$ cat src/rtl/hovalaag_sequencer_pkg.sv
// Shared constants for the Hovalaag step sequencer: state codes, one-hot CPU
// phase selects, load phase count and wrapper status bit positions.
package hovalaag_sequencer_pkg;

   localparam logic [3:0] ST_IDLE  = 4'd0;
   localparam logic [3:0] ST_FETCH = 4'd1;
   localparam logic [3:0] ST_LATCH = 4'd2;
   localparam logic [3:0] ST_LOAD  = 4'd3;
   localparam logic [3:0] ST_EXEC  = 4'd4;
   localparam logic [3:0] ST_RD_ST = 4'd5;
   localparam logic [3:0] ST_RD_PC = 4'd6;
   localparam logic [3:0] ST_RD_OL = 4'd7;
   localparam logic [3:0] ST_RD_OH = 4'd8;
   localparam logic [3:0] ST_POST  = 4'd9;
   localparam logic [3:0] ST_OWAIT = 4'd10;

   localparam int LOAD_PHASES = 9;

   localparam logic [9:0] CA_INSTR0 = 10'h001;
   localparam logic [9:0] CA_EXEC   = 10'h020;
   localparam logic [9:0] CA_IN1_LO = 10'h040;
   localparam logic [9:0] CA_IN1_HI = 10'h080;
   localparam logic [9:0] CA_IN2_LO = 10'h100;
   localparam logic [9:0] CA_IN2_HI = 10'h200;

   localparam int STAT_IN1_ADV = 0;
   localparam int STAT_IN2_ADV = 1;
   localparam int STAT_OUT1    = 2;
   localparam int STAT_OUT2    = 3;

   // Phases 0..3 load the input slices (bits 6..9), phases 4..8 the instruction slices (bits 0..4).
   function automatic logic [9:0] load_phase_addr(input logic [3:0] phase);
      if (phase < 4'd4) return CA_IN1_LO << phase;
      return CA_INSTR0 << (phase - 4'd4);
   endfunction

endpackage

$ cat src/rtl/hovalaag_sequencer.sv
// Drives one Hovalaag CPU step per 17 cycles: fetch, load wrapper, exec, read back, pop/push streams.
// A pending output holds the sequencer in OWAIT until out_ready; run only gates the start of a step.
module hovalaag_sequencer
   import hovalaag_sequencer_pkg::*;
(
   input  logic        i_clk,
   input  logic        i_reset,
   input  logic        i_run,
   output logic [7:0]  o_rom_addr,
   output logic        o_rom_en,
   input  logic [31:0] i_rom_data,
   input  logic [11:0] i_in1_data,
   input  logic        i_in1_valid,
   output logic        o_in1_ready,
   input  logic [11:0] i_in2_data,
   input  logic        i_in2_valid,
   output logic        o_in2_ready,
   output logic [11:0] o_out_data,
   output logic        o_out_sel,
   output logic        o_out_valid,
   input  logic        i_out_ready,
   output logic [9:0]  o_cpu_addr,
   output logic [5:0]  o_cpu_in,
   input  logic [7:0]  i_cpu_out,
   output logic        o_busy,
   output logic        o_underflow,
   output logic [15:0] o_steps
);

   logic [3:0]  r_state;
   logic [3:0]  r_phase;
   logic [7:0]  r_pc;
   logic [7:0]  r_pc_new;
   logic [15:0] r_steps;
   logic [31:0] r_instr;
   logic [11:0] r_in1;
   logic [11:0] r_in2;
   logic [3:0]  r_status;
   logic [11:0] r_out;
   logic        r_out_sel;
   logic        r_underflow;

   logic [3:0]  w_state_nxt;
   logic [11:0] w_in1;
   logic [11:0] w_in2;
   logic        w_uf_now;
   logic        w_has_out;
   logic        w_step_done;
   logic        w_last_phase;

   assign w_in1        = i_in1_valid ? i_in1_data : 12'd0;
   assign w_in2        = i_in2_valid ? i_in2_data : 12'd0;
   assign w_has_out    = r_status[STAT_OUT1] | r_status[STAT_OUT2];
   assign w_last_phase = (r_phase == 4'(LOAD_PHASES - 1));
   assign w_uf_now     = (r_state == ST_POST) &&
                         ((r_status[STAT_IN1_ADV] && !i_in1_valid) ||
                          (r_status[STAT_IN2_ADV] && !i_in2_valid));
   assign w_step_done  = ((r_state == ST_POST) && !w_has_out) ||
                         ((r_state == ST_OWAIT) && i_out_ready);

   always_comb begin
      w_state_nxt = r_state;
      case (r_state)
         ST_IDLE:  if (i_run && !r_underflow) w_state_nxt = ST_FETCH;
         ST_FETCH: w_state_nxt = ST_LATCH;
         ST_LATCH: w_state_nxt = ST_LOAD;
         ST_LOAD:  if (w_last_phase) w_state_nxt = ST_EXEC;
         ST_EXEC:  w_state_nxt = ST_RD_ST;
         ST_RD_ST: w_state_nxt = ST_RD_PC;
         ST_RD_PC: w_state_nxt = ST_RD_OL;
         ST_RD_OL: w_state_nxt = ST_RD_OH;
         ST_RD_OH: w_state_nxt = ST_POST;
         ST_POST:  if (w_has_out) w_state_nxt = ST_OWAIT;
         ST_OWAIT: ;
         default:  w_state_nxt = ST_IDLE;
      endcase
      // An underflow in this very POST must already block the restart.
      if (w_step_done)
         w_state_nxt = (i_run && !(r_underflow || w_uf_now)) ? ST_FETCH : ST_IDLE;
   end

   always_ff @(posedge i_clk) begin
      if (i_reset) begin
         r_state     <= ST_IDLE;
         r_phase     <= 4'd0;
         r_pc        <= 8'd0;
         r_pc_new    <= 8'd0;
         r_steps     <= 16'd0;
         r_instr     <= 32'd0;
         r_in1       <= 12'd0;
         r_in2       <= 12'd0;
         r_status    <= 4'd0;
         r_out       <= 12'd0;
         r_out_sel   <= 1'b0;
         r_underflow <= 1'b0;
      end else begin
         r_state <= w_state_nxt;
         case (r_state)
            ST_LATCH: begin
               r_instr <= i_rom_data;
               r_phase <= 4'd0;
            end
            ST_LOAD: begin
               r_phase <= r_phase + 4'd1;
               if (r_phase == 4'd0) begin
                  r_in1 <= w_in1;
                  r_in2 <= w_in2;
               end
            end
            ST_RD_PC: r_status   <= i_cpu_out[3:0];
            ST_RD_OL: r_pc_new   <= i_cpu_out;
            ST_RD_OH: r_out[7:0] <= i_cpu_out;
            ST_POST: begin
               r_out[11:8] <= i_cpu_out[3:0];
               r_out_sel   <= !r_status[STAT_OUT1];
            end
            default: ;
         endcase
         if (w_uf_now) r_underflow <= 1'b1;
         if (w_step_done) begin
            r_steps <= r_steps + 16'd1;
            r_pc    <= r_pc_new;
         end
      end
   end

   // Read-back cycles re-drive the same input slice so the wrapper's input registers hold.
   always_comb begin
      o_cpu_addr = 10'd0;
      o_cpu_in   = 6'd0;
      case (r_state)
         ST_LOAD: begin
            o_cpu_addr = load_phase_addr(r_phase);
            case (r_phase)
               4'd0:    o_cpu_in = w_in1[5:0];
               4'd1:    o_cpu_in = r_in1[11:6];
               4'd2:    o_cpu_in = r_in2[5:0];
               4'd3:    o_cpu_in = r_in2[11:6];
               4'd4:    o_cpu_in = r_instr[5:0];
               4'd5:    o_cpu_in = r_instr[11:6];
               4'd6:    o_cpu_in = r_instr[17:12];
               4'd7:    o_cpu_in = r_instr[23:18];
               default: o_cpu_in = r_instr[29:24];
            endcase
         end
         ST_EXEC: begin
            o_cpu_addr = CA_EXEC;
            o_cpu_in   = {4'b0000, r_instr[31:30]};
         end
         ST_RD_ST: begin
            o_cpu_addr = CA_IN1_LO;
            o_cpu_in   = r_in1[5:0];
         end
         ST_RD_PC: begin
            o_cpu_addr = CA_IN1_HI;
            o_cpu_in   = r_in1[11:6];
         end
         ST_RD_OL: begin
            o_cpu_addr = CA_IN2_LO;
            o_cpu_in   = r_in2[5:0];
         end
         ST_RD_OH: begin
            o_cpu_addr = CA_IN2_HI;
            o_cpu_in   = r_in2[11:6];
         end
         default: ;
      endcase
   end

   assign o_rom_addr  = r_pc;
   assign o_rom_en    = (r_state == ST_FETCH);
   assign o_in1_ready = (r_state == ST_POST) && r_status[STAT_IN1_ADV] && i_in1_valid;
   assign o_in2_ready = (r_state == ST_POST) && r_status[STAT_IN2_ADV] && i_in2_valid;
   assign o_out_valid = (r_state == ST_OWAIT);
   assign o_out_data  = r_out;
   assign o_out_sel   = r_out_sel;
   assign o_busy      = (r_state != ST_IDLE);
   assign o_underflow = r_underflow;
   assign o_steps     = r_steps;

endmodule

$ cat config.mk
export PLATFORM = ihp-sg13g2
export DESIGN_NAME = hovalaag_sequencer
export DESIGN_NICKNAME = d
export VERILOG_FILES = /design/src/rtl/hovalaag_sequencer_pkg.sv /design/src/rtl/hovalaag_sequencer.sv
export SDC_FILE = /design/constraint.sdc
export NUM_CORES = 1
export LEC_CHECK = 0
export CORE_MARGIN = 20
export CORE_UTILIZATION = 29
export CTS_CLUSTER_SIZE = 4
export DETAILED_ROUTE_END_ITERATION = 10
export DONT_BUFFER_PORTS = 1
export GPL_TIMING_DRIVEN = 0
export PLACE_DENSITY = 0.54
export SKIP_LAST_GASP = 1
export SLEW_MARGIN = 10
export SYNTH_ARGS = -nofsm -noshare
export SYNTH_HDL_FRONTEND = slang
export SYNTH_SLANG_ARGS = --single-unit
$ cat constraint.sdc
create_clock -name i_clk -period 1.5 [get_ports i_clk]
set_clock_uncertainty 0.15 [all_clocks]
set_input_delay 0.15 -clock i_clk [delete_from_list [all_inputs] [get_ports i_clk]]
set_output_delay 0.15 -clock i_clk [all_outputs]
set_load 0.05 [all_outputs]
=== Yosys cells after proc, flatten, opt, wreduce, memory -nomap -nowiden ===
Cells that the tools add are included.

* Output and inout port bits: 59
* Bits of input ports: 70
* Bits in registers: 114
* Logic and storage cells: 84

* Magnitude comparators: 1
* Shifts and indexed selects: 2
* Bitwise logic cells: 1
* Add/sub/neg operators: 3
* Reductions and logical operators: 26
* Eq/ne operators: 22
* Muxes and demuxes: 16

{| class="wikitable"
|+ Operator list
! operator !! number
|-
| 10-bit case mux with 6 select lines || 1
|-
| 6-bit case mux with 8 select lines || 1
|-
| 4-bit case mux with 11 select lines || 1
|-
| 6-bit case mux with 6 select lines || 1
|-
| 4-bit by 3-bit equality test with 1-bit output (second input constant) || 8
|-
| 12-bit 2-to-1 mux || 2
|-
| 10-bit 2-to-1 mux || 2
|-
| 16-bit by 1-bit adder with 16-bit output (second input constant) || 1
|-
| 4-bit by 2-bit equality test with 1-bit output (second input constant) || 4
|-
| 4-bit equality test (second input constant) || 4
|-
| 4-bit 2-to-1 mux || 4
|-
| 1-bit logical AND || 11
|-
| 1-bit by 4-bit left shift with 10-bit output (first input constant) || 1
|-
| 7-bit by 4-bit left shift with 10-bit output (first input constant) || 1
|-
| 3-bit inequality test (second input constant) || 3
|-
| 4-bit by 1-bit equality test with 1-bit output (second input constant) || 2
|-
| 4-bit zero test || 2
|-
| 4-bit case mux with 2 select lines || 1
|-
| 1-bit zero test || 6
|-
| 4-bit by 1-bit adder with 4-bit output (second input constant) || 1
|-
| 4-bit by 3-bit < comparator with 1-bit output (second input constant) || 1
|-
| 4-bit AND reduction || 1
|-
| 4-bit nonzero test || 1
|-
| 4-bit by 3-bit subtractor with 4-bit output (second input constant) || 1
|-
| 6 further kinds || 10
|}

=== Depth between registers and ports, before layout ===
Gate-level depths: netlist of the first run.

* Depth in word-level cells: 9
* Gate-level depth with buffers: 8
* Depth with buffers taken out: 5

=== Worst setup path after synthesis of the first run ===
Ideal clock, no wire load.

* Path type: reg-to-reg
* Start: register r_steps[4], in the netlist o_steps[4]
* End: register r_steps[15], in the netlist o_steps[15]
* Arrival time: 1,297 ps
* Stages on the path, launching flop included: 7
* Required time: 1,228 ps
* Setup time: 122 ps
* Path buffers: 1
* Path slack: -69 ps
* Period minus slack after synthesis: 1,569 ps
* Cells stage by stage: dfrbpq_1 -> and4_2 -> and3_1 -> buf_8 -> nand4_1 -> nor4_1 -> mux2_1

* Word-level cells in the longest chain between the ends: 1

{| class="wikitable"
|+ RTL lines
! item !! RTL line !! RTL
|-
| start, declared || hovalaag_sequencer.sv:34 || <nowiki>logic [15:0] r_steps;</nowiki>
|-
| start signal, assigned || hovalaag_sequencer.sv:121 || <nowiki>r_steps <= r_steps + 16'd1;</nowiki>
|-
| 16-bit by 1-bit adder with 16-bit output || hovalaag_sequencer.sv:121 ||
|}

Every way passes these cells.
A chain may end at the register's enable or synchronous reset.

=== Final worst setup path of the first run ===
* Start: register r_phase[2]
* End: output port o_cpu_in[0]

* Word-level cells in the longest chain between the ends: 3
* Elaborated cells between the ends (all ways): 10
* Classes of those cells: eq/ne: 7; mux: 2; reduce/logical: 1

{| class="wikitable"
|+ RTL lines
! item !! RTL line !! RTL
|-
| start, declared || hovalaag_sequencer.sv:31 || <nowiki>logic [3:0] r_phase;</nowiki>
|-
| start signal, assigned || hovalaag_sequencer.sv:104 || <nowiki>r_phase <= r_phase + 4'd1;</nowiki>
|-
| 4-bit by 3-bit equality test with 1-bit output, or another cell as far along || hovalaag_sequencer.sv:134 || <nowiki>case (r_phase)</nowiki>
|-
| 6-bit case mux with 8 select lines (*) || hovalaag_sequencer.sv:134 ||
|-
| 6-bit case mux with 6 select lines (*) || hovalaag_sequencer.sv:131 || <nowiki>case (r_state)</nowiki>
|-
| end, declared || hovalaag_sequencer.sv:23 || <nowiki>output logic [5:0] o_cpu_in,</nowiki>
|}

Every way passes the cells marked *; elsewhere a longest branch is shown, timed or not.

==> impl_results.md, run 1 <==
* Fin Hold WS at 0.0531 ns
* DRT Metal2 WL at 17.2 mm
* Filler cells at 2,288
* Synth Warn # at 1
* Placer Congestion at 0.534
* PortBufs at 0
* Diodes inserted at 0
* Total global routing overflow at 0
* CTS Buf Count at 49
* Final Hold Viols at 0
* Setup violators final at 43
* Slew @ Worst Pin at 0.700 ns
* Post-Layout Cell Count at 1,088
* Later-pin clock latency in the skew report at 0.37 ns
* Worst path cell trace: buf_8, buf_2, nor2b_2, a22oi_1, o21ai_1, nor3_2, o21ai_1
* Count leader, synth: nand2_1
* RSZ-0062 raised after global routing: true
* Worst vdd rail ir drop at 62,500 uV
* Yosys cell types at 37
* CP top delay family: compound AO/OA/AOI/OAI gates
* CP max stage cell: o21ai_1
* Nets at 1,146
* Num rows at 51
* CP Launch Type: flip-flop
* Total Routing Usage GR at 0.0779
* Die ar. at 56,000 um2
* Wirelength per Cell at 30.6 um
* Vias at 6,202
* HP Class: in -> reg
* Status: finished, violations left
* Max-fanout violation count at 1
* Cells after Synth at 735
* Clk pin slew, worst setup/hold paths at 0.03 ns
* Placed instance area at 12,400 um2
* Fin util at 0.443
* Slew HR at 0.721
* Area leader, netlist: dfrbpq_1
* Finished layout cell area at 16,800 um2
* # IOs at 129
* Initial antenna violation count at 1
* Area contributors post-synth: dfrbpq_1, nand2_1, a21oi_1
* CTS tree: built
* Seq/Total Area, Yosys at 0.498
* Share of cells above drive strength 1 at 0.199
* CP peak stage delay at 0.55 ns
* Area grow syn2layout at 49.4%
* Pwr Total at 9.49 mW
* Metal4 wire len at 1.14 mm
* FF+latch count, synth at 114
* Power per cell area at 566 nW/um2
* # H-tree levels at 5
* Tap Cells at 0
* Synth top area share at 0.498
* Crit path top cell by count: o21ai_1
* Worst path bufs/invs at 2
* CP endpoint kind: output pin
* Number of global-route vias before repair at 6,345
* Post-synthesis average cell area at 15.3 um2
* Vias/cell at 5.70
* Mapped Area at 11,200 um2
* Fmax at 501 MHz
* Metal3 wire len at 15.0 mm
* Initial cell density of the core at 0.297
* Crit path kind: reg -> out
* Violated checks: fanout limit, setup timing
* Initial DRC Count at 445
* Max Cap Violations at 0
* DR DRC count at 0
* Final min period at 2.00 ns
* Post-DP HPWL at 25.0 mm
* Max clock buf depth at 3
* Post-Place Cells at 897
* Worst Path Max Fanout at 5
* First-pass GRT wire length at 47.8 mm
* Clock root buffer: buf_8
* Final worst slack at -0.497 ns
* Core area at 37,800 um2
* P_leak at 1450 nW
* Crit path DAT at 1.70 ns
* Wirelength, routed at 33.3 mm
* Antenna Nets Post-Route at 0
* Period utilization at 1.33
* CTS Sinks at 114
* Post-synth top cells: nand2_1, a21oi_1, dfrbpq_1, o21ai_1, nand3_1
* Slew Viols, Final at 0
* CP required at 1.20 ns
* Initial DRT Pass Iterations at 5
* Fin Setup TNS at -8.25 ns
* Die Y at 237 um
* Die W at 237 um
* Largest net degree at the start of global routing at 17
* Placement Setup Slack at -0.619 ns
* Main synth FF type: dfrbpq_1
## logic make-up (layout without fill, tap and decap cells)
kind of cell / after synthesis / in the layout / share of synthesized area
AND/OR/NAND/NOR: 337 / 337 / 0.256
buffers and inverters: 79 / 319 / 0.0610
flip-flops: 114 / 114 / 0.498
other: 1 / 114 / 0.000647
XOR/XNOR: 4 / 4 / 0.00517
multiplexers: 10 / 10 / 0.0197
AO/OA/AOI/OAI: 190 / 190 / 0.160
## report_power, final
group	internal (mW)	total, mW	switching (mW)
Sequential	4.23	4.28	0.0415
Clock	3.18	4.46	1.27
Combinational	0.368	0.755	0.387
## cells in the final DEF, fill, tap and decap left out, types with 3 or more instances in the layout
cell             n
nand3b_1         6
mux2_1           8
or3_1           10
nand2b_1         5
and3_2           3
a21o_1           3
a21oi_2         11
dlygate4sd3_1   68
nand2_1        167
nand3_1         36
nor2b_1          8
nor3_1           4
nand2_2         16
nand2b_2         3
buf_2           28
nor2_2          10
xnor2_1          3
nor2b_2          8
tiehi          114
buf_8           75
buf_1           83
a22oi_1         21
inv_1           31
o21ai_1         42
and2_2           4
and3_1           4
nor2_1          21
dfrbpq_2        12
buf_16          25
and2_1           8
a21oi_1        109
nand4_1          5
dfrbpq_1       102
nor4_2           6
a221oi_1         4
buf_4            6
nor4_1           3
nor3_2           5
## layer usage
metal   vias to the layer above  global-route usage  part of all wire
Metal5                        -                   0           0.00030
Metal4                        4             0.00180             0.034
Metal3                      156               0.127              0.45
Metal2                     2840               0.189              0.52
Metal1                     3202                   -                 -
## timing repair
action / CTS / global route
hold buffers: 68 / 0
resized for setup: 116 / 86
setup buffers: 48 / 32
hold endpoints to repair: 85 / 0
pin swaps: 36 / 71
endpoints found under the setup margin: 111 / 90
## registers in the layout, indices dropped and copies added (netlist names)
name / count
r_instr: 32
o_steps: 16
o_out_data: 12
r_in1: 12
r_in2: 12
o_rom_addr: 8
r_pc_new: 8
r_phase: 4
r_state: 4
r_status: 4
o_out_sel: 1
o_underflow: 1
## layout make-up
cell class,instances,area (um2),area share
Tie cell,114,827,0.0494
Multi-Input combinational cell,541,5180,0.309
Buffer,49,715,0.0426
Clock buffer,49,1500,0.0897
Sequential cell,114,5610,0.334
Inverter,20,118,0.00704
Timing Repair Buffer,187,2740,0.163
Clock inverter,14,76.2,0.00455
## path summary, 6_finish.rpt
check,startpoint,end,slack [ns],cells past startpoint
worst max-delay path,r_phase[2],o_cpu_in[0],-0.50,7
worst min-delay path,i_reset,r_phase[1],0.05,5
worst max register to register,r_state[0],o_steps[1],-0.18,14
worst min register to register,r_pc_new[0],o_rom_addr[0],0.14,2
## worst reg2reg max path, stage by stage, from the launching register on
cell and delay, ns:
dfrbpq_2 0.20, buf_16 0.08, buf_16 0.06, buf_8 0.06, nand2b_2 0.07, buf_8 0.09
buf_8 0.07, or2_1 0.11, buf_8 0.08, buf_16 0.07, o21ai_1 0.13, buf_1 0.11
buf_2 0.07, nand3b_1 0.08, a21oi_1 0.10
(Power assumes the default switching activity.)
==> run 2, diff against run 1 <==
Settings changed: RECOVER_POWER set to 50.
==> run 2 against run 1 <==
Against the previous run: the run still ends with fanout limit, setup timing unresolved; clock-buffer cell count unchanged; combinational power down 1%; final cell count unchanged; total power down 0.14%; clock power about the same; critical path type unchanged.
==> impl_results.md, run 2 (synthesized netlist as in run 1, its figures left out) <==
* P_leak at 1450 nW
* Post-Place Cells at 897
* Max clock buf depth at 3
* Initial antenna violation count at 1
* Max-fanout violation count at 1
* CP required at 1.20 ns
* Worst Path Max Fanout at 8
* First-pass GRT wire length at 47.8 mm
* Final worst slack at -0.468 ns
* Slew HR at 0.731
* Later-pin clock latency in the skew report at 0.37 ns
* Comb pwr share at 0.079
* Max layer used: Metal4
* Reg area at 5600 um2
* Number of global-route vias before repair at 6,345
* Clk pin slew, worst setup/hold paths at 0.03 ns
* Reg2Reg Depth at 14
* Power share of the sequential group at 0.451
* Period utilization at 1.31
* Crit path kind: reg -> out
* Max FFs per register at 32
* Vias at 6,215
* Fin Setup TNS at -9.05 ns
* Metal4 wire len at 1.55 mm
* Crit path DAT at 1.67 ns
* Net Switching at 1.70 mW
* Die Y at 237 um
* CTS Sinks at 114
* Nets at 1,146
* Initial cell density of the core at 0.297
* Total Routing Usage GR at 0.0779
* Int Pwr at 7.78 mW
* Hold Path Depth at 5
* Die W at 237 um
* Status: finished, violations left
* Initial DRT Pass Iterations at 4
* PortBufs at 0
* Slew @ Worst Pin at 0.674 ns
* CTS Buf Count at 49
* RR Endpoint: o_steps[1]
* Tap Cells at 0
* HP Class: in -> reg
* Footprint of the multi-input gates at 5160 um2
* DR DRC count at 0
* Diodes inserted at 0
* Filler cells at 2,297
* Violated checks: fanout limit, setup timing
* Placement Setup Slack at -0.619 ns
* Commonest non-fill, non-tap cell in the layout: nand2_1
* Clock root buffer: buf_8
* Largest Register: r_instr
* CTS tree: built
* Slew Viols, Final at 0
* Sw frac at 0.179
* Metal3 wire len at 15.0 mm
* Reg-to-reg slack, setup at -0.19 ns
* Fmax at 508 MHz
* Antenna Nets Post-Route at 0
* Hold_sp: i_reset
* Initial DRC Count at 453
* Post-DP HPWL at 25.0 mm
* RSZ-0062 raised after global routing: true
* Hold endpoint: r_phase[1]
* Final Hold Viols at 0
* Most frequent cells in the layout: nand2_1, tiehi, a21oi_1, dfrbpq_1, buf_1
* Final min period at 1.97 ns
* # H-tree levels at 5
* Placer Congestion at 0.534
* Power per cell area at 567 nW/um2
* Critical R2R Launch: r_state[0]
* Largest net degree at the start of global routing at 17
* Total global routing overflow at 0
* CP Launch Type: flip-flop
* Setup violators final at 55
* Worst vdd rail ir drop at 62,100 uV
* # IOs at 129
* Core area at 37,800 um2
* DRT Metal2 WL at 16.7 mm
* Wirelength, routed at 33.2 mm
* Post-Layout Cell Count at 1,088
* Num rows at 51
* Pwr Total at 9.47 mW
* Wirelength per Cell at 30.5 um
* Share of cells above drive strength 1 at 0.185
* Area grow syn2layout at 48.9%
* CP endpoint kind: output pin
* Vias/cell at 5.71
* Max Cap Violations at 0
* Clk pwr share at 0.470
* Die ar. at 56,000 um2
[run 2: cell types whose count changed in the layout (fill, tap and decap cells not counted)]
| cell | before | now |
|---|---|---|
| buf_1 | 83 | 87 |
| buf_2 | 28 | 25 |
| buf_8 | 75 | 74 |
| dfrbpq_1 | 102 | 108 |
| dfrbpq_2 | 12 | 6 |
| nand2_1 | 167 | 169 |
| nand2_2 | 16 | 14 |
| nor2_1 | 21 | 22 |
| nor2_2 | 10 | 9 |
| nor2b_1 | 8 | 10 |
| nor2b_2 | 8 | 6 |
[run 2: how the worst max path moves through the flow]
| stage | cells past startpoint | from | endpoint | slack [ns] |
|---|---|---|---|---|
| 6_report | 8 | r_phase[2] | o_cpu_in[0] | -0.47 |
| 5_1_grt | 8 | r_state[3] | o_cpu_in[2] | -0.57 |
| 4_1_cts | 8 | r_state[0] | o_cpu_in[0] | -0.52 |
| 3_5_place_dp | 9 | r_state[0] | o_cpu_addr[7] | -0.62 |
| 3_3_place_gp | 6 | r_phase[1] | o_cpu_in[0] | -0.29 |
| 2_1_floorplan | 6 | o_steps[4] | o_steps[15] | 0.05 |
[run 2: layer usage]
metal,vias to the layer above,GRT usage
Metal1,3206,-
Metal2,2850,0.189
Metal3,159,0.127
Metal4,0,0.00180
Metal5,-,0
[run 2: worst max-delay path, cell delays in order (launching register included)]
cell      delay [ns]
dfrbpq_2        0.19
buf_8           0.09
buf_16          0.07
buf_16          0.07
nor2b_2         0.06
a22oi_1         0.09
o21ai_1         0.13
nor3_2          0.07
o21ai_1         0.53
[run 2: layout make-up]
class | count | share of cell area
timing repair buffer | 187 | 0.163
multi-input combinational | 541 | 0.309
clock buffer | 49 | 0.0900
tie | 114 | 0.0495
buffer | 49 | 0.0428
inverter | 20 | 0.00706
sequential | 114 | 0.335
clock inverter | 14 | 0.00456
[run 2: power groups by stage]
stage / clock network [mW] / registers (mW) / logic (mW)
2_1_floorplan: 0 / 4.28 / 0.329
3_3_place_gp: 0 / 4.30 / 0.436
3_5_place_dp: 0 / 4.30 / 0.466
4_1_cts: 4.49 / 4.27 / 0.690
5_1_grt: 4.66 / 4.28 / 0.808
6_report: 4.46 / 4.27 / 0.745
[run 2: through the flow]
step	cell area, um2	util	hold slack (ns)
after floorplan	12100	-	0.106
after global placement	12100	0.319	0.107
after detailed placement	12400	0.328	0.112
after CTS	16200	0.428	0.0371
after global routing	16700	0.442	0.0750
final	16700	0.442	0.0534
[run 2: what timing repair did]
action                                 in CTS  in global routing
pin swaps                                  36                 71
endpoints found under the hold margin      85                  0
resized for setup                         116                 86
setup buffers                              48                 32
hold buffers                               68                  0
setup endpoints to repair                 111                 90
==> run 3, diff against run 2 <==
Settings changed: ABC_AREA set to 1, PLACE_DENSITY 0.54 to 0.55.
==> run 3 against run 2 <==
Against the previous run: the flow still finishes with violations (fanout limit, setup timing); first-iteration DRC count shrank 43%; non-clock buffer count down 21; maximum frequency shrank 6.0%; clock-buffer cell count is the same; register-to-register slack got worse by 0.15 ns; via count down 8.9%; area after synthesis fell by 9.3%; utilization increased by 0.27 points; total power rose by 4.9%; flip-flop and latch count stayed put; critical path type unchanged; critical endpoint is now o_cpu_in[2].
==> impl_results.md, run 3 <==
* Slew Viols, Final at 0
* Area leader, netlist: dfrbpq_1
* CTS tree: built
* DR DRC count at 0
* Period utilization at 1.40
* Slew @ Worst Pin at 0.727 ns
* Clk pin slew, worst setup/hold paths at 0.02 ns
* Clk pwr share at 0.449
* Final min period at 2.09 ns
* # IOs at 129
* Worst vdd rail ir drop at 16,700 uV
* Max-fanout violation count at 1
* Comb pwr share at 0.095
* Worst path cell trace: buf_4, nor2_2, inv_2, nor2_2, a22oi_1, nand4_1, nand3b_1, nand2_1, nand4_1
* Reg2Reg Depth at 16
* Clock root buffer: buf_8
* Net Switching at 1.94 mW
* CP required at 1.20 ns
* Vias/cell at 5.47
* CTS Sinks at 114
* HP Class: in -> reg
* Placer Congestion at 0.534
* Setup violators final at 44
* Largest net degree at the start of global routing at 17
* CP Launch Type: flip-flop
* Placed instance area at 11,300 um2
* Hold Path Depth at 5
* Initial antenna violation count at 0
* Fmax at 478 MHz
* Number of global-route vias before repair at 5,814
* Die W at 227 um
* Die ar. at 51,700 um2
* Synth top area share at 0.549
* Initial DRT Pass Iterations at 4
* FF+latch count, synth at 114
* Status: finished, violations left
* Main synth FF type: dfrbpq_1
* Tap Cells at 0
* Post-synthesis average cell area at 15.0 um2
* Crit path kind: reg -> out
* Post-synth top cells: dfrbpq_1, a21oi_1, inv_1, nand2_1, o21ai_1
* Power per cell area at 660 nW/um2
* Seq/Total Area, Yosys at 0.549
* Final Hold Viols at 0
* P_leak at 1270 nW
* WP depth at 9
* Yosys cell types at 23
* # H-tree levels at 5
* Count leader, synth: dfrbpq_1
* PortBufs at 0
* Synth Warn # at 1
* Post-Place Cells at 828
* First-pass GRT wire length at 43.7 mm
* Largest Register: r_instr
* CTS Buf Count at 49
* Slew HR at 0.710
* Antenna Nets Post-Route at 0
* Post-DP HPWL at 23.0 mm
* Commonest non-fill, non-tap cell in the layout: tiehi
* Die Y at 227 um
* CP top delay family: simple AND/OR/NAND/NOR gates
* Mapped Area at 10,200 um2
* Worst path bufs/invs at 2
* Worst Path Max Fanout at 6
* Cells after Synth at 679
* Initial cell density of the core at 0.300
* Area contributors post-synth: dfrbpq_1, a21oi_1, o21ai_1
* Wirelength, routed at 30.5 mm
* Crit path DAT at 1.79 ns
* Violated checks: fanout limit, setup timing
* RSZ-0062 raised after global routing: true
* CP peak stage delay at 0.58 ns
* Total global routing overflow at 0
* Fin util at 0.444
* Area grow syn2layout at 47.9%
* CP endpoint kind: output pin
* Sw frac at 0.195
* Max clock buf depth at 3
* Post-Layout Cell Count at 1,034
* Core area at 33,900 um2
* Max FFs per register at 32
* Int Pwr at 8.00 mW
* Max Cap Violations at 0
* Initial DRC Count at 256
* Power share of the sequential group at 0.457
* Share of cells above drive strength 1 at 0.155
* Diodes inserted at 0
* Final worst slack at -0.594 ns
* Vias at 5,659
* Finished layout cell area at 15,100 um2
* Wirelength per Cell at 29.5 um
* Total Routing Usage GR at 0.0778
* CP max stage cell: nand4_1
* Most frequent cells in the layout: tiehi, dfrbpq_1, buf_1, a21oi_1, inv_1
* Num rows at 48
* Later-pin clock latency in the skew report at 0.37 ns
* Fin Setup TNS at -8.54 ns
* Nets at 1,092
[run 3: logic make-up after synthesis]
logic type      share of synthesized area
flops                               0.549
buf+inv                            0.0802
other cells                      0.000713
simple gates                        0.177
compound gates                      0.194
[run 3: repair_timing]
item,4_1_cts,5_1_grt
gates cloned,0,0
gates resized for setup,109,43
hold buffers,70,0
endpoints found under the hold margin,87,0
pin swaps,30,33
setup endpoints to repair,90,96
setup buffers,58,44
[run 3: final cells by class]
cell class / count / area [um2]
Fill cell: 2087 / 18800
Sequential cell: 114 / 5600
Multi-Input combinational cell: 428 / 3940
Timing Repair Buffer: 182 / 2180
Clock buffer: 49 / 1500
Tie cell: 114 / 827
Inverter: 100 / 604
Buffer: 33 / 319
Clock inverter: 14 / 76.2
[run 3: worst register-to-register path, stage by stage (launching register included)]
cell,delay (ns)
dfrbpq_2,0.19
buf_8,0.08
inv_8,0.02
nand2_2,0.11
buf_1,0.10
buf_1,0.06
buf_1,0.07
buf_1,0.08
buf_1,0.07
buf_1,0.07
buf_1,0.07
buf_1,0.07
buf_1,0.08
buf_1,0.08
nor2_2,0.25
nand2_1,0.10
o21ai_1,0.06
[run 3: power groups by stage]
stage          registers [mW]  logic (mW)  clock network, mW
2_1_floorplan            4.52       0.446                  0
3_3_place_gp             4.56       0.594                  0
5_1_grt                  4.55        1.04               4.67
3_5_place_dp             4.56       0.647                  0
4_1_cts                  4.54       0.890               4.48
6_report                 4.54       0.941               4.46
[run 3: final timing paths]
kind,start,to,slack (ns)
worst min register to register,r_instr[22],r_instr[22],0.13
worst max-delay path,r_phase[2],o_cpu_in[2],-0.59
worst max register to register,r_phase[3],r_phase[3],-0.34
worst min-delay path,i_reset,r_instr[5],0.07
[run 3: stage by stage]
step           setup slack, ns  total power, mW  hold slack [ns]
2_1_floorplan           0.0160             4.97            0.112
3_3_place_gp            -0.308             5.15            0.121
3_5_place_dp            -0.609             5.21            0.120
4_1_cts                 -0.588             9.91           0.0672
5_1_grt                 -0.711             10.3           0.0914
6_report                -0.594             9.94           0.0724
[run 3: routing by layer]
layer,global-route usage,up-vias,wire (um)
Metal2,0.181,2562,15000
Metal3,0.134,135,14400
Metal4,0,0,1100
Metal5,0,-,0
Metal1,-,2962,-
